[config.mk]
export PLATFORM = asap7
export DESIGN_NAME = lighthouse_pulse_decoder
export DESIGN_NICKNAME = d
export VERILOG_FILES = /design/src/rtl/lighthouse_pkg.sv /design/src/rtl/envelope_pulse_meter.sv /design/src/rtl/lighthouse_pulse_decoder.sv
export SDC_FILE = /design/constraint.sdc
export NUM_CORES = 1
export LEC_CHECK = 0
export BUFFER_PORTS_ARGS = -buffer_cell BUFx2_ASAP7_75t_R
export CAP_MARGIN = 10
export CORE_UTILIZATION = 35
export CORNER = WC
export DETAILED_ROUTE_END_ITERATION = 10
export PLACE_DENSITY_LB_ADDON = 0.1
export RECOVER_POWER = 100
export SLEW_MARGIN = 15
export SYNTH_ARGS = -nofsm -noshare
export SYNTH_HDL_FRONTEND = slang
export SYNTH_SLANG_ARGS = --single-unit
export TNS_END_PERCENT = 20
[constraint.sdc]
# times in ps, capacitances in fF
create_clock -name clock -period 659 [get_ports clock]
set_clock_uncertainty 20 [all_clocks]
set_input_delay 0 -clock clock [delete_from_list [all_inputs] [get_ports clock]]
set_output_delay 0 -clock clock [all_outputs]
set_load 0.5 [all_outputs]
[src/rtl/lighthouse_pkg.sv]
// Shared types and clock-derived timing constants for the lighthouse pulse decoder.
// Every timing threshold is computed from the system clock frequency.
package lighthouse_pkg;

  localparam int unsigned WidthBits = 16;
  localparam int unsigned TimerBits = 19;

  typedef enum logic [1:0] {
    StIdle,
    StWaitSync,
    StArmed
  } state_e;

  typedef enum logic [1:0] {
    PulseNone,
    PulseSync,
    PulseSweep,
    PulseError
  } pulse_class_e;

  function automatic int unsigned sync_base(input int unsigned clk_hz);
    return clk_hz / 16000;
  endfunction

  function automatic int unsigned sync_step(input int unsigned clk_hz);
    return clk_hz / 96000;
  endfunction

  function automatic int unsigned sweep_max(input int unsigned clk_hz);
    return clk_hz / 48000;
  endfunction

  function automatic int unsigned window(input int unsigned clk_hz);
    return clk_hz / 120;
  endfunction

  // Inclusive lower / exclusive upper width bound for sync code n.
  function automatic int unsigned sync_lo(input int unsigned clk_hz, input int unsigned code);
    return sync_base(clk_hz) + code * sync_step(clk_hz) - sync_step(clk_hz) / 2;
  endfunction

  function automatic int unsigned sync_hi(input int unsigned clk_hz, input int unsigned code);
    return sync_base(clk_hz) + code * sync_step(clk_hz) + sync_step(clk_hz) / 2;
  endfunction

endpackage

[src/rtl/envelope_pulse_meter.sv]
// Synchronizes the TS4231 envelope line, measures each low pulse and classifies it
// as sync (with code), sweep or error on the rising edge.
module envelope_pulse_meter
  import lighthouse_pkg::*;
#(
  parameter int unsigned CLK_FREQ_HZ = 48_000_000
) (
  input  logic         clock,
  input  logic         reset,
  input  logic         enable,
  input  logic         envelope_n,
  output logic         pulse_fall,
  output logic         pulse_strobe,
  output pulse_class_e pulse_class,
  output logic [2:0]   pulse_code,
  output logic [15:0]  pulse_width
);

  localparam int unsigned SweepMax = sweep_max(CLK_FREQ_HZ);

  logic        env_meta_q, env_meta_d;
  logic        env_sync_q, env_sync_d;
  logic        env_prev_q, env_prev_d;
  logic        in_pulse_q, in_pulse_d;
  logic [15:0] width_q, width_d;
  logic        fall, rise;
  logic [31:0] width_ext;

  always_ff @(posedge clock) begin
    if (reset) begin
      env_meta_q <= 1'b1;
      env_sync_q <= 1'b1;
      env_prev_q <= 1'b1;
      in_pulse_q <= 1'b0;
      width_q    <= '0;
    end else begin
      env_meta_q <= env_meta_d;
      env_sync_q <= env_sync_d;
      env_prev_q <= env_prev_d;
      in_pulse_q <= in_pulse_d;
      width_q    <= width_d;
    end
  end

  always_comb begin
    env_meta_d = envelope_n;
    env_sync_d = env_meta_q;
    env_prev_d = env_sync_q;
    fall       = env_prev_q & ~env_sync_q;
    rise       = ~env_prev_q & env_sync_q;
    in_pulse_d = in_pulse_q;
    width_d    = width_q;
    // A pulse only counts if its falling edge was seen while enabled.
    if (!enable) begin
      in_pulse_d = 1'b0;
      width_d    = '0;
    end else if (fall) begin
      in_pulse_d = 1'b1;
      width_d    = 16'd1;
    end else if (in_pulse_q && !env_sync_q) begin
      if (width_q != 16'hFFFF) begin
        width_d = width_q + 16'd1;
      end
    end else if (rise) begin
      in_pulse_d = 1'b0;
    end
  end

  always_comb begin
    width_ext    = {16'b0, width_q};
    pulse_fall   = enable & fall;
    pulse_strobe = enable & in_pulse_q & rise;
    pulse_width  = width_q;
    pulse_class  = PulseNone;
    pulse_code   = '0;
    if (pulse_strobe) begin
      pulse_class = PulseError;
      if (width_q == 16'hFFFF) begin
        pulse_class = PulseError;
      end else if (width_ext < SweepMax) begin
        pulse_class = PulseSweep;
      end else begin
        for (int unsigned n = 0; n < 8; n++) begin
          if (width_ext >= sync_lo(CLK_FREQ_HZ, n) && width_ext < sync_hi(CLK_FREQ_HZ, n)) begin
            pulse_class = PulseSync;
            pulse_code  = 3'(n);
          end
        end
      end
    end
  end

endmodule

[src/rtl/lighthouse_pulse_decoder.sv]
// Lighthouse sync/sweep decoder: tracks sync codes, times the sweep relative to the
// sync falling edge and presents samples through a valid/ready holding register.
module lighthouse_pulse_decoder
  import lighthouse_pkg::*;
#(
  parameter int unsigned CLK_FREQ_HZ = 48_000_000
) (
  input  logic        clock,
  input  logic        reset,
  input  logic        enable,
  input  logic        envelope_n,
  input  logic        sample_ready,
  output logic        sample_valid,
  output logic [18:0] sample_ticks,
  output logic        sample_axis,
  output logic        sample_data,
  output logic        sample_overrun,
  output logic        pulse_error
);

  localparam logic [18:0] WindowTicks = 19'(window(CLK_FREQ_HZ));

  logic         m_fall, m_strobe;
  pulse_class_e m_class;
  logic [2:0]   m_code;
  logic [15:0]  m_width;

  state_e      state_q, state_d;
  logic [18:0] timer_q, timer_d;
  logic [18:0] fall_ticks_q, fall_ticks_d;
  logic        arm_axis_q, arm_axis_d;
  logic        arm_data_q, arm_data_d;
  logic        valid_q, valid_d;
  logic [18:0] ticks_q, ticks_d;
  logic        axis_q, axis_d;
  logic        data_q, data_d;
  logic        overrun_q, overrun_d;
  logic        perr_q, perr_d;
  logic        is_arm, emit;
  logic [18:0] sweep_ticks;

  envelope_pulse_meter #(
    .CLK_FREQ_HZ(CLK_FREQ_HZ)
  ) u_meter (
    .clock       (clock),
    .reset       (reset),
    .enable      (enable),
    .envelope_n  (envelope_n),
    .pulse_fall  (m_fall),
    .pulse_strobe(m_strobe),
    .pulse_class (m_class),
    .pulse_code  (m_code),
    .pulse_width (m_width)
  );

  always_ff @(posedge clock) begin
    if (reset) begin
      state_q      <= StIdle;
      timer_q      <= '0;
      fall_ticks_q <= '0;
      arm_axis_q   <= 1'b0;
      arm_data_q   <= 1'b0;
      valid_q      <= 1'b0;
      ticks_q      <= '0;
      axis_q       <= 1'b0;
      data_q       <= 1'b0;
      overrun_q    <= 1'b0;
      perr_q       <= 1'b0;
    end else begin
      state_q      <= state_d;
      timer_q      <= timer_d;
      fall_ticks_q <= fall_ticks_d;
      arm_axis_q   <= arm_axis_d;
      arm_data_q   <= arm_data_d;
      valid_q      <= valid_d;
      ticks_q      <= ticks_d;
      axis_q       <= axis_d;
      data_q       <= data_d;
      overrun_q    <= overrun_d;
      perr_q       <= perr_d;
    end
  end

  always_comb begin
    state_d      = state_q;
    timer_d      = timer_q;
    fall_ticks_d = fall_ticks_q;
    arm_axis_d   = arm_axis_q;
    arm_data_d   = arm_data_q;
    valid_d      = valid_q;
    ticks_d      = ticks_q;
    axis_d       = axis_q;
    data_d       = data_q;
    overrun_d    = overrun_q;
    perr_d       = m_strobe && (m_class == PulseError);
    is_arm       = m_strobe && (m_class == PulseSync) && !m_code[2];
    emit         = 1'b0;
    sweep_ticks  = fall_ticks_q + {4'b0, m_width[15:1]};

    if (valid_q && sample_ready) begin
      valid_d = 1'b0;
    end

    case (state_q)
      StIdle: begin
        timer_d = '0;
        if (enable) begin
          state_d = StWaitSync;
        end
      end
      StWaitSync: begin
        timer_d = '0;
        // The sync rise is seen width cycles after its fall, so the timer resumes at width+1.
        if (is_arm) begin
          arm_axis_d = m_code[0];
          arm_data_d = m_code[1];
          timer_d    = 19'(m_width) + 19'd1;
          state_d    = StArmed;
        end
      end
      StArmed: begin
        timer_d = timer_q + 19'd1;
        if (m_fall) begin
          fall_ticks_d = timer_q;
        end
        if (timer_q >= WindowTicks) begin
          state_d = StWaitSync;
          timer_d = '0;
        end else if (is_arm) begin
          arm_axis_d = m_code[0];
          arm_data_d = m_code[1];
          timer_d    = 19'(m_width) + 19'd1;
        end else if (m_strobe && (m_class == PulseSweep)) begin
          emit    = 1'b1;
          state_d = StWaitSync;
          timer_d = '0;
        end else if (m_strobe && (m_class == PulseError)) begin
          state_d = StWaitSync;
          timer_d = '0;
        end
      end
      default: begin
        state_d = StIdle;
        timer_d = '0;
      end
    endcase

    if (emit) begin
      if (valid_q && !sample_ready) begin
        overrun_d = 1'b1;
      end else begin
        valid_d = 1'b1;
        ticks_d = sweep_ticks;
        axis_d  = arm_axis_q;
        data_d  = arm_data_q;
      end
    end

    if (!enable) begin
      state_d = StIdle;
      timer_d = '0;
    end
  end

  assign sample_valid   = valid_q;
  assign sample_ticks   = ticks_q;
  assign sample_axis    = axis_q;
  assign sample_data    = data_q;
  assign sample_overrun = overrun_q;
  assign pulse_error    = perr_q;

endmodule

* Yosys cells after proc, flatten, opt, wreduce, memory -nomap -nowiden
Cells that the tools add are included.
** Storage, ports and cells
- Output and inout port bits :: 24
- Register bits after elaboration :: 86
- Logic and storage cells :: 145
- Bits of input ports :: 5
** Cells by class
- Bitwise gates (word level) :: 9
- Reductions and logical operators :: 33
- Equality and inequality tests :: 12
- $lt $le $gt $ge :: 18
- Mux-type cells :: 52
- $add $sub $neg :: 4
** Operator list (count)
- $lt 16x13->1 const B :: 6
- $ge 16x13->1 const B :: 5
- $mux 19 :: 4
- $ge 16x12->1 const B :: 3
- $pmux 19 s2 :: 1
- $mux 2 :: 18
- $lt 16x12->1 const B :: 2
- $mux 3 :: 7
- $add 19x1->19 const B :: 1
- $add 19x15->19 :: 1
- $ge 19x19->1 const B :: 1
- $mux 1 :: 18
- $add 16x1->17 const B :: 1
- $mux 17 :: 1
- $add 16x1->16 const B :: 1
- $eq 16x16->1 const B :: 1
- $lt 16x10->1 const B :: 1
- $ne 16x16->1 const B :: 1
- $logic_and 1x1->1 :: 15
- $reduce_and 2->1 :: 7
- $reduce_bool 2->1 :: 4
- $eq 2x2->1 const B :: 3
- $pmux 2 s3 :: 1
- $and 1x1->1 :: 5
- other kinds (12) :: 20

* Logic depth before layout (Yosys ltp)
Gate-level depths: netlist of run 1.
- Word-level depth :: 20
- Gate-level depth with buffers :: 12

* By module
From an unflattened synthesis of run 1, not the netlist that was laid out.
** Second synthesis, totals
- Cell total of the unflattened synthesis :: 750
- Area total of the unflattened synthesis :: 88.107 µm²
** Modules (own cells, without submodules)
- lighthouse_pulse_decoder :: area each 64.837 µm², sequential area each 19.246 µm², times used 1, cells an instance 552
- envelope_pulse_meter :: area each 23.270 µm², sequential area each 5.832 µm², times used 1, cells an instance 198

* Worst setup path after synthesis of run 1
OpenSTA, ideal clock, no wires.
- Path kind :: register to register
- From :: reg timer_q[0]
- To :: reg timer_q[17]
- Required time :: 609.5 ps
- Cell stages (with the launch flop) :: 10
- Buffers on the path :: 0
- Period minus slack after synthesis :: 680.0 ps
- Data arrival time :: 630.5 ps
- Setup time :: 29.5 ps
- Slack :: -21.0 ps
- Cell sequence :: DFFHQNx1 -> OR5x2 -> OR4x2 -> OR3x1 -> OR3x1 -> OR3x1 -> OR3x1 -> OR2x4 -> NAND2x1 -> AND3x1
** Between the ends
- Cells in the longest elaborated chain, start to end :: 6
- Elaborated cells between the ends (all ways) :: 7
- Those cells by class :: add/sub (1); order compare (1); mux (5)
** Ends and longest elaborated chain
- start: declaration :: RTL line lighthouse_pulse_decoder.sv:29 : logic [18:0] timer_q, timer_d;
- start signal: assignment :: RTL line lighthouse_pulse_decoder.sv:71 : timer_q <= timer_d;
- $add 19x1->19 :: RTL line lighthouse_pulse_decoder.sv:122 : timer_d = timer_q + 19'd1;
- $mux 19 :: RTL line lighthouse_pulse_decoder.sv:137 : end else if (m_strobe && (m_class == PulseError)) begin
- $mux 19 :: RTL line lighthouse_pulse_decoder.sv:133 : end else if (m_strobe && (m_class == PulseSweep)) begin
- $mux 19 :: RTL line lighthouse_pulse_decoder.sv:129 : end else if (is_arm) begin
- $mux 19 (*) :: RTL line lighthouse_pulse_decoder.sv:126 : if (timer_q >= WindowTicks) begin
- $pmux 19 s2 (*) :: RTL line lighthouse_pulse_decoder.sv:104 : case (state_q)
Every way passes the cells marked *; elsewhere a longest branch is shown, timed or not.
A chain may end at the register's enable or synchronous reset.

* Final worst setup path of run 1
Ends and elaborated chain as after synthesis.

==> results.txt, run 1 <==
TritonCTS built the clock tree. The end-of-flow core utilization came out at 38.5%. Across the VDD grid, the largest voltage drop is 0.000950 V. The final worst-path cycle share is roughly 97%. The clock passes through at most 2 buffers.

The repair_antennas step left the layout with diodes totalling 0. At the pin with the least slew margin, the transition time is 214 ps. After filler insertion, the fill cell instance count of the layout stands at 1190. The starting density of the core is 35.7%.

The number of nets at the end of the flow came out at approximately 700. The routed design has 1720 µm of wire. The worst path buffer plus inverter count is 0. Counting instances in the post-synthesis netlist gives the leading cell types as BUFx2_ASAP7_75t_R (87), DFFHQNx1_ASAP7_75t_R (86), INVx1_ASAP7_75t_R (70).

The largest individual stage delay along the critical path comes from the cell DFFHQNx1_ASAP7_75t_R. The setup TNS is 0 ps. The area growth from synthesis to final layout came out at 8.02%. The largest fanout of any net on the critical path came out at 4. The total via count in the routed design came out at 5686. In the detailed route, the total length drawn on M3 is ~840 µm. During I/O placement, the number of pins put on the boundary was 29. The floorplan step defined a die boundary enclosing 302 µm². The most used standard cell by instance count after synthesis is BUFx2_ASAP7_75t_R.

The worst setup timing slack at the placement stage came out at ~20 ps. The remaining global-route overflow came out at 0. The critical path is of the flop to flop type.

For this run, the total global-route usage over all layers was measured as 6.98%. The run finished with clean final reports. The worst relative slew slack is 33.1%. The amount of wire on M4 after detailed routing is 81 µm.

The mean cell area of the mapped netlist came out at 0.123 µm². The number of clock buffers added by TritonCTS is 9. Setup repair after global routing left no endpoint under its margin.

The final instance area came out at just under 90 µm². The core region is 232 µm². For the worst setup path, the data arrival time is 695 ps. The maximum number of pins on one net before global-route repair is 44. Using the TritonRoute via totals, the vias-per-cell ratio works out to between 7 and 8. The startpoint type of the worst setup path is a flop.

Routability-driven placement finished with a final weighted congestion of between 0.5 and 0.6. The fraction of the yosys area taken by sequential cells came out at between 30 and 40%. The clock latency at the later pin of the worst-skew pair came out at 97 ps. The M3 track utilization from global routing is 13.9%. The leakage power of the design is 1.32 µW. The top achievable clock speed came out at 1570 MHz. The total iterations of the first detailed-routing run is 4. The total half-perimeter wirelength after legalization and detailed placement is ~1300 µm. The share of synthesized area in the top cell type comes to 30.3%. The TritonCTS sink count came out at 86. The initial detailed-routing violation count came out at 111.

The synthesized netlist net count came out at 681. The critical path data required time is 716 ps. The number of remaining DRC errors is 0. The M4 usage is 1.53%.

The floorplan has 56 rows. The first global-routing pass estimated 2680 µm of wire. The number of library cell types mapped by synthesis is 40.

The launching element of the worst setup path is timer_q[0]$_SDFF_PP0_. The most numerous cell type found on the critical path is OR3x1_ASAP7_75t_R. The remaining number of nets flagged by the antenna check after routing is 0. The signal on the critical path passes through OR5x2 > OR4x2 > OR3x1 > OR3x1 > OR3x1 > OR3x1 > OR2x4 > NAND2x1 > AND3x1. Clock-pin slew was measured on the worst setup and hold paths at approximately 41 ps. The worst path setup slack after routing came out at ~22 ps. The warning count from the yosys run is 1. The startpoint identified for the worst register-to-register timing path is timer_q[0]$_SDFF_PP0_. In the post-synthesis netlist, the biggest area contributors are DFFHQNx1_ASAP7_75t_R (30%), BUFx2_ASAP7_75t_R (7.7%), OA211x2_ASAP7_75t_R (6.8%). The number of cells produced by synthesis came out at approximately 680. The die is 17.4 µm wide. The number of failing setup endpoints in the final timing report is 0. The number of global-route vias before repair is 5094.

The final max-slew violation count came out at 0. In the final routing, the length of wire on M2 measures 778 µm. In the synthesized netlist the async set-or-reset flop fraction comes to 0%.

The global-route track usage on M2 came out at 17.1%. In this design, the largest share of critical-path delay is due to simple AND/OR/NAND/NOR gates. The area of the mapped netlist came out at 82.7 µm². The number of levels in the clock H-tree is 3. Dividing the detail-routed wire length by the instance count gives approximately 2.1 µm. The floorplan die height is 17.4 µm.

The most frequently used flop master after synthesis is DFFHQNx1_ASAP7_75t_R. The root buffer cell is BUFx4_ASAP7_75t_R. The count of port buffers added during placement is 28.

The leading area contributor after synthesis is DFFHQNx1_ASAP7_75t_R. The path class of the tightest hold or removal check is primary input to flop. The worst hold path begins at enable. The minimum period implied by the final worst setup slack is 637 ps. The largest single stage delay on the critical path is just over 90 ps. STA classifies the critical path endpoint as a flop. The fraction of layout cells with a size suffix above 1 is 43.9%. The final hold violation count is 0. The tool flagged a number of max-cap violations equal to 0. The power density over the cells is approximately 2500 nW/µm².

The layer flagged by global routing as most heavily used is M2. The standard cell area after detailed placement came out at between 80 and 90 µm². The synthesis-stage register bit count is 86.
layout by cell type, fill, tap and decap left out, types with 24 or more instances in the layout:
master and instances:
AND2x2_ASAP7_75t_R 31, OR3x1_ASAP7_75t_R 27, DFFHQNx1_ASAP7_75t_R 85, AND3x1_ASAP7_75t_R 31, OAI21x1_ASAP7_75t_R 25, OA211x2_ASAP7_75t_R 48, XNOR2x2_ASAP7_75t_R 28, OA21x2_ASAP7_75t_R 24
INVx1_ASAP7_75t_R 70, NAND2x1_ASAP7_75t_R 60, BUFx2_ASAP7_75t_R 88
worst paths after layout:
| check | endpoint | slack, ps | depth (start not counted) |
|---|---|---|---|
| setup / recovery | timer_q[17]$_SDFF_PP0_ | 22 | 9 |
| hold / removal | u_meter.pulse_width[0]$_SDFFE_PP0P_ | 5 | 5 |
| setup reg to reg | timer_q[17]$_SDFF_PP0_ | 22 | 9 |
| hold reg to reg | u_meter.env_prev_d$_SDFF_PP1_ | 49 | 1 |
state kept, by name, indices dropped and copies added, names as in the netlist:
register and count:
fall_ticks_q 19, sample_ticks 19, timer_q 19, u_meter.pulse_width 16, state_q 2, arm_axis_q 1
arm_data_q 1, pulse_error 1, sample_axis 1, sample_data 1, sample_overrun 1, sample_valid 1
u_meter.env_meta_q 1, u_meter.env_prev_d 1, u_meter.env_prev_q 1, u_meter.in_pulse_q 1
report_power, final:
group          total (µW)  internal [µW]  switching [µW]
Combinational        5.68           1.90            2.72
Clock                95.7           51.6            44.1
Sequential            121            121           0.279
Total                 223            174            47.1
area by class of cell:
| cell class | count | area (µm²) | share of cell area, % |
|---|---|---|---|
| tap | 112 | 3.27 | 3.66 |
| clock buffer | 13 | 2.11 | 2.37 |
| inverter | 70 | 3.06 | 3.43 |
| multi-input combinational | 432 | 48.2 | 54.0 |
| clock inverter | 2 | 0.190 | 0.212 |
| sequential | 86 | 25.1 | 28.1 |
| timing repair buffer | 97 | 7.38 | 8.26 |
through the flow:
step | cells | total power [µW] | hold slack, ps
2_1_floorplan | 675 | 131 | -3.64
3_3_place_gp | 776 | 131 | 22.6
3_5_place_dp | 776 | 132 | 22.7
4_1_cts | 807 | 225 | 4.31
5_1_grt | 812 | 228 | 2.65
6_report | 812 | 223 | 5.49
layer usage:
layer  part of all wire [%]  vias to the layer above
M1                        -                     2306
M5                      1.3                        0
M7                        0                        -
M2                       45                     3180
M6                        0                        0
M4                      4.7                       19
M3                       49                      181
repair_timing:
| item | in CTS | in global routing |
|---|---|---|
| setup buffers | 0 | 5 |
| hold endpoints to repair | 22 | 0 |
| hold buffers | 16 | 0 |
| setup endpoints to repair | 0 | 6 |
| gates resized for setup | 0 | 4 |
cell families (layout without fill, tap and decap cells):
family	count (synthesis)	count (layout)	synth area share, %
simple gates	207	207	22.8
compound gates	169	169	24.9
buf+inv	157	182	11.4
flops	86	86	30.3
xor+xnor	44	44	8.55
fa+ha+maj	12	12	1.99
worst register-to-register path: cells and delay by family (launching register included):
family | cells | stage delay, ps
and+or+nand+nor | 9 | 506
DFF | 1 | 93
No activity file was read; power rests on OpenSTA's default activity.
==> run 2: changes to the inputs <==
--- a/config.mk
+++ b/config.mk
@@ -7,6 +7,7 @@
 export LEC_CHECK = 0
 export BUFFER_PORTS_ARGS = -buffer_cell BUFx2_ASAP7_75t_R
 export CAP_MARGIN = 10
+export CORE_MARGIN = 0.75
 export CORE_UTILIZATION = 35
 export CORNER = WC
 export DETAILED_ROUTE_END_ITERATION = 10
==> run 2 against run 1 <==
  * Register-to-register slack is essentially flat
  * Sequential cell count did not move
  * Utilization shrank 0.13 points
  * Critical path depth up 2
  * Design area decreased by 0.33%
  * Final cell count grew 0.12%
  * Clock power decreased by 18%
  * Largest cell class unchanged
==> results.txt, run 2 (synthesis gave the netlist of run 1 again) <==
The area of all sequential standard cells came out at 25.1 µm² (about the same). The antenna cell count was 0 (unchanged). The I/O pin count is 29 (unchanged). The total iterations of the first detailed-routing run came out at 4 (unchanged). The number of standard cells in the layout, taps in and fillers out came out at 813 (was 812). The clock tree from TritonCTS was done (unchanged).

The core box area is 232 µm² (unchanged). The vias per cell is 6.97 (was 7.00). Top library cells by usage in the layout, fill and taps aside: BUFx2_ASAP7_75t_R (94), DFFHQNx1_ASAP7_75t_R (86), INVx1_ASAP7_75t_R (70) (was BUFx2_ASAP7_75t_R (88), DFFHQNx1_ASAP7_75t_R (85), INVx1_ASAP7_75t_R (70)). The number of cells on the worst reg-to-reg path came out at 11 (was 9).

The startpoint type of the worst setup path is a flop (unchanged). The commonest non-fill, non-tap cell in the layout is BUFx2_ASAP7_75t_R (unchanged). The critical path data required time is 716 ps (about the same). Run status: complete, no violations (unchanged). The top achievable clock speed is 1570 MHz (about the same). The endpoint type of the worst setup path is a flop (unchanged). The first-pass GRT wire length was 2660 µm (was 2680 µm). The total via count in the routed design is 5665 (was 5686). The TritonCTS sink count is 86 (unchanged). The initial detailed-routing violation count came out at 181 (was 111). The number of remaining DRC errors was 0 (unchanged). The internal power of the cells came to 158 µW (was 174 µW). Worst-path cell chain: BUFx6f > OR3x1 > OA31x2 > OA211x2 > AO22x1 > OR3x1 > NAND2x1 > AND3x1 > BUFx2 > AND3x1 > OR2x2 (was OR5x2 > OR4x2 > OR3x1 > OR3x1 > OR3x1 > OR3x1 > OR2x4 > NAND2x1 > AND3x1). The peak per-stage delay on the critical path is 88 ps (was 93 ps).

The minimum period implied by the final worst setup slack is 639 ps (was 637 ps). The fraction of layout cells with a size suffix above 1 came out at 43.7% (was 43.9%). The number of failing setup endpoints in the final timing report is 0 (unchanged). The amount of wire on M4 after detailed routing is 68 µm (was 81 µm).

The average wire per standard cell is 2.08 µm (was 2.12 µm). The total M3 wirelength after detailed routing came to 824 µm (was 841 µm). The root buffer cell is BUFx4_ASAP7_75t_R (unchanged).

The leakage power of the design is 1.31 µW (was 1.32 µW). The floorplan die height came out at 16.9 µm (was 17.4 µm). The area growth from synthesis to final layout is 7.67% (was 8.02%). The clock-pin slew of the registers on the worst-case setup and hold paths is 44 ps (was 41 ps). The switching portion of total power came out at 22.7% (was 21.1%). The clock buffer count from CTS is 9 (unchanged).

The post-placement cell count came out at 775 (was 776). The power density over the cells came out at 2310 nW/µm² (was 2490 nW/µm²). The category of the most critical setup path is flop to flop (unchanged). The power share of the combinational group came to 2.8% (was 2.6%). The total half-perimeter wirelength after legalization and detailed placement is 1320 µm (was 1340 µm). The final hold violation count is 0 (unchanged). The remaining global-route overflow is 0 (unchanged). The critical path arrival came out at 696 ps (was 695 ps). The number of nets at the end of the flow was 703 (was 702). The deepest clock path buffer count came out at 2 (unchanged).

The total wire length came out at 1690 µm (was 1720 µm). The area of the die came out at 285 µm² (was 302 µm²). RSZ-0062 raised after global routing: no (unchanged). The final worst-path cycle share is 96.9% (was 96.7%). The number of global-route vias before repair came to 5197 (was 5094).

The hold path depth came out at 6 (was 5). The path type of the worst min-delay path is primary input to flop (unchanged). The number of violations of the max-capacitance limit was 0 (unchanged). The final max-slew violation count came out at 0 (unchanged). The number of levels in the clock H-tree came out at 3 (unchanged). The actual slew at the worst max-slew pin is 205 ps (was 214 ps). The largest fanout of any net on the critical path came out at 15 (was 4). The starting density of the core came out at 35.7% (unchanged). The maximum number of pins on one net before global-route repair is 44 (unchanged).

The worst IR drop on VDD came out at 0.000902 V (was 0.000950 V). The layout filler cell count came to 1190 (unchanged). The area occupied by multi-input gates is 48.2 µm² (about the same). The clock latency at the later pin of the worst-skew pair came out at 98 ps (was 97 ps). The critical-path cell with the highest stage delay is DFFHQNx1_ASAP7_75t_R (unchanged). The clock power share is 38.1% (was 43.0%). The global routing usage summed across all routing layers is 7.37% (was 6.98%). The number of placement rows came out at 56 (unchanged).

The setup TNS is 0 ps (unchanged). The remaining number of nets flagged by the antenna check after routing is 0 (unchanged). The part of the power in registers came out at 59.1% (was 54.5%). The worst relative slew slack is 35.8% (was 33.1%). The die outline width was 16.9 µm (was 17.4 µm). The final estimated routing congestion in global placement was 0.568 (was 0.567).

The wire length on M2 came out at 773 µm (was 778 µm). The count of port buffers added during placement is 28 (unchanged). The switching power is 46.7 µW (was 47.1 µW).
run 2: cell types whose count changed in the layout (fill, tap and decap cells not counted), sizes merged:
cell     change
INV          +1
BUF          -1
CKINVDC      +1
run 2: critical path: cells and delay by family (launching register included):
kind            cells  cell delay, ps
buf+inv             2              92
compound gates      3             146
simple gates        6             267
flops               1              87
run 2: layer usage:
layer | GRT usage [%] | up-vias | part of all wire (%)
M1 | - | 2308 | -
M2 | 18.1 | 3144 | 46
M3 | 14.6 | 190 | 49
M4 | 1.32 | 23 | 4.0
M5 | 1.80 | 0 | 1.4
M6 | 0 | 0 | 0
M7 | 0 | - | 0
run 2: cell type report:
class	instances	area share (%)
clock inverters	4	0.606
clock buffers	11	1.60
flip-flops and latches	86	28.2
well taps	112	3.67
inverters	70	3.44
multi-input cells	432	54.2
repair buffers	98	8.37
run 2: power by group through the flow:
| stage | sequential (µW) | clock [µW] | combinational [µW] |
|---|---|---|---|
| 2_1_floorplan | 127 | 0 | 4.02 |
| 3_3_place_gp | 127 | 0 | 4.82 |
| 3_5_place_dp | 127 | 0 | 4.81 |
| 4_1_cts | 121 | 79.9 | 5.69 |
| 5_1_grt | 121 | 84.3 | 6.09 |
| 6_report | 121 | 78.4 | 5.75 |
run 2: timing repair:
item / 4_1_cts / 5_1_grt
hold buffers: 15 / 2
resized for setup: 0 / 1
setup buffers: 0 / 6
endpoints found under the hold margin: 21 / 4
setup endpoints to repair: 0 / 6
run 2: final timing paths:
check	start	to	slack [ps]
worst min-delay path	reset	sample_ticks[15]$_SDFFE_PP0P_	4
worst min register to register	u_meter.env_meta_q$_SDFF_PP1_	u_meter.env_prev_d$_SDFF_PP1_	52
worst max-delay path	u_meter.pulse_width[2]$_SDFFE_PP0P_	timer_q[6]$_SDFF_PP0_	20
worst max register to register	u_meter.pulse_width[2]$_SDFFE_PP0P_	timer_q[6]$_SDFF_PP0_	20
run 2: stage by stage:
step | power [µW] | instance area, µm² | hold WS [ps] | util [%] | setup slack, ps
5_1_grt | 212 | 89.1 | 2.91 | 38.4 | 0.376
6_report | 206 | 89.1 | 3.79 | 38.4 | 20.4
4_1_cts | 207 | 88.6 | 1.25 | 38.2 | 7.83
3_3_place_gp | 132 | 85.5 | 23.5 | 36.9 | 26.1
2_1_floorplan | 131 | 82.7 | -3.64 | - | -19.3
3_5_place_dp | 132 | 85.5 | 22.0 | 36.9 | 20.3
==> run 3: changes to the inputs <==
--- a/config.mk
+++ b/config.mk
@@ -11,8 +11,8 @@
 export CORE_UTILIZATION = 35
 export CORNER = WC
 export DETAILED_ROUTE_END_ITERATION = 10
-export PLACE_DENSITY_LB_ADDON = 0.1
 export RECOVER_POWER = 100
+export REMOVE_ABC_BUFFERS = 1
 export SLEW_MARGIN = 15
 export SYNTH_ARGS = -nofsm -noshare
 export SYNTH_HDL_FRONTEND = slang
==> run 3 against run 2 <==
  * Power rose by 3.2%
  * Sequential share of layout area fell by 0.064 points
  * Global-route usage fell by 0.44 points
  * Final cell count rose by 0.37%
  * Maximum frequency is essentially flat
  * Sequential power barely moved
  * Utilization rose by 0.13 points
  * Critical path depth is 2 lower
  * Clock-buffer cell count unchanged
  * Wire length shrank 7.3%
  * Via count grew 0.55%
  * Largest cell class unchanged
  * Largest power group unchanged
==> results.txt, run 3 (synthesis gave the netlist of run 1 again) <==
The global routing usage summed across all routing layers came out at 6.93% (was 7.37%). The hold path depth came out at 6 (unchanged). The worst path setup slack after routing came to 19.9 ps (was 20.4 ps). The top achievable clock speed is 1560 MHz (was 1570 MHz). The maximum number of pins on one net before global-route repair came out at 44 (unchanged).

The setup TNS is 0 ps (unchanged). The amount of wire on M4 after detailed routing is 84 µm (was 68 µm). The total iterations of the first detailed-routing run is 3 (was 4).

The number of global-route vias before repair is 5232 (was 5197). The first-pass GRT wire length came out at 2540 µm (was 2660 µm). The area of the die came out at 285 µm² (unchanged). The final worst-path cycle share is 97.0% (was 96.9%). The floorplan die height came out at 16.9 µm (unchanged). The count of port buffers added during placement came out at 28 (unchanged). The standard cell area after detailed placement was 85.8 µm² (was 85.5 µm²).

The TritonCTS sink count came out at 86 (unchanged). The starting density of the core came out at 35.7% (unchanged). Run status: complete, no violations (unchanged). The startpoint type of the worst setup path is a flop (unchanged).

The category of the most critical setup path is flop to flop (unchanged). RSZ-0062 raised after global routing: no (unchanged). The remaining number of nets flagged by the antenna check after routing is 0 (unchanged). The number of cells on the worst reg-to-reg path came out at 9 (was 11).

The core box area came out at 232 µm² (unchanged). The remaining global-route overflow came out at 0 (unchanged). The clock-pin slew of the registers on the worst-case setup and hold paths came out at 45 ps (was 44 ps). The number of violations of the max-capacitance limit is 0 (unchanged). The number of placement rows is 56 (unchanged). The power density over the cells came to 2370 nW/µm² (was 2310 nW/µm²).

The fraction of layout cells with a size suffix above 1 is 44.2% (was 43.7%). The I/O pin count is 29 (unchanged). The path type of the worst min-delay path is primary input to flop (unchanged). The wire length on M2 came out at 648 µm (was 773 µm).

The number of levels in the clock H-tree is 3 (unchanged). The total via count in the routed design is 5696 (was 5665). The total half-perimeter wirelength after legalization and detailed placement is 1200 µm (was 1320 µm). The critical path data required time is 715 ps (was 716 ps). The clock tree from TritonCTS is done (unchanged). The worst hold-check slack is 10.4 ps (was 3.79 ps). The die outline width came out at 16.9 µm (unchanged).

The endpoint type of the worst setup path is a flop (unchanged). The number of nets at the end of the flow is 705 (was 703). The critical path arrival is 695 ps (was 696 ps).

The root buffer cell is BUFx4_ASAP7_75t_R (unchanged). The layout filler cell count came out at 1106 (was 1190). The average wire per standard cell is 1.92 µm (was 2.08 µm).

The initial detailed-routing violation count came out at 153 (was 181). The antenna cell count is 0 (unchanged). The total M3 wirelength after detailed routing came out at 801 µm (was 824 µm).

The area growth from synthesis to final layout is 8.04% (was 7.67%). The total wire length is 1570 µm (was 1690 µm). The deepest clock path buffer count came out at 2 (unchanged). Top library cells by usage in the layout, fill and taps aside: BUFx2_ASAP7_75t_R (94), DFFHQNx1_ASAP7_75t_R (84), INVx1_ASAP7_75t_R (70) (was BUFx2_ASAP7_75t_R (94), DFFHQNx1_ASAP7_75t_R (86), INVx1_ASAP7_75t_R (70)).

The number of failing setup endpoints in the final timing report came out at 0 (unchanged). The vias per cell is 6.98 (was 6.97). The worst IR drop on VDD is 0.000894 V (was 0.000902 V). The clock latency at the later pin of the worst-skew pair came out at 99 ps (was 98 ps). The number of remaining DRC errors was 0 (unchanged). The worst relative slew slack is 26.3% (was 35.8%). The worst setup timing slack at the placement stage was 22.1 ps (was 20.3 ps). The leakage power of the design is 1.31 µW (about the same). The post-placement cell count is 780 (was 775). The minimum period implied by the final worst setup slack is 639 ps (about the same). The final estimated routing congestion in global placement was 0.549 (was 0.568). The actual slew at the worst max-slew pin is 236 ps (was 205 ps). The final instance area was 89.4 µm² (was 89.1 µm²).

The final hold violation count came out at 0 (unchanged). The clock buffer count from CTS came out at 9 (unchanged). The commonest non-fill, non-tap cell in the layout is BUFx2_ASAP7_75t_R (unchanged). The final max-slew violation count came out at 0 (unchanged). The number of standard cells in the layout, taps in and fillers out came out at 816 (was 813). The largest fanout of any net on the critical path was 4 (was 15).
run 3: cell types whose count changed in the layout (fill, tap and decap cells not counted), sizes merged:
cell and delta:
BUF +2, INV +1
run 3: power by group:
part	total [µW]	leakage, µW	switching (µW)	internal (µW)
clock network	85.0	0.0358	45.6	39.4
logic	5.76	1.06	2.75	1.95
registers	121	0.219	0.275	121
total	212	1.31	48.6	162
run 3: worst paths after layout:
check                                                   start                       endpoint  slack (ps)
worst max-delay path                    timer_q[3]$_SDFF_PP0_         timer_q[17]$_SDFF_PP0_          20
worst min-delay path                                    reset  sample_ticks[18]$_SDFFE_PP0P_          10
worst max register to register          timer_q[3]$_SDFF_PP0_         timer_q[17]$_SDFF_PP0_          20
worst min register to register  u_meter.env_meta_q$_SDFF_PP1_  u_meter.env_prev_d$_SDFF_PP1_          49
run 3: timing repair:
item                                   4_1_cts  5_1_grt
endpoints found under the hold margin       22        2
resized for setup                            0        2
setup endpoints to repair                    0        6
hold buffers                                16        1
setup buffers                                0        3
run 3: worst max-delay path: stages (launching register included):
cell                  delay [ps]
DFFHQNx1_ASAP7_75t_R          99
OR5x2_ASAP7_75t_R             93
OR4x2_ASAP7_75t_R             74
OR3x1_ASAP7_75t_R             53
OR3x1_ASAP7_75t_R             53
OR3x1_ASAP7_75t_R             52
OR3x1_ASAP7_75t_R             61
OR2x4_ASAP7_75t_R             57
NAND2x1_ASAP7_75t_R           17
AND3x1_ASAP7_75t_R            38
run 3: final cells by class:
class                           count  area, µm²  area share [%]
Inverter                           70       3.06            3.43
Clock buffer                       11       1.56            1.75
Multi-Input combinational cell    432       48.2            54.0
Tap cell                          112       3.27            3.65
Clock inverter                      5      0.642           0.718
Sequential cell                    86       25.1            28.1
Timing Repair Buffer              100       7.49            8.39
run 3: layer usage:
| metal | up-vias | global-route usage (%) | share of wire [%] |
|---|---|---|---|
| M7 | - | 0 | 0 |
| M1 | 2313 | - | - |
| M6 | 0 | 0 | 0 |
| M4 | 34 | 1.47 | 5.4 |
| M5 | 0 | 1.71 | 2.0 |
| M2 | 3131 | 16.2 | 41 |
| M3 | 218 | 14.3 | 51 |
run 3: stage by stage:
| step | power, µW | utilization [%] |
|---|---|---|
| floorplan | 130 | - |
| global placement | 131 | 37.0 |
| detailed placement | 131 | 37.0 |
| CTS | 213 | 38.4 |
| global route | 218 | 38.5 |
| finish | 212 | 38.5 |
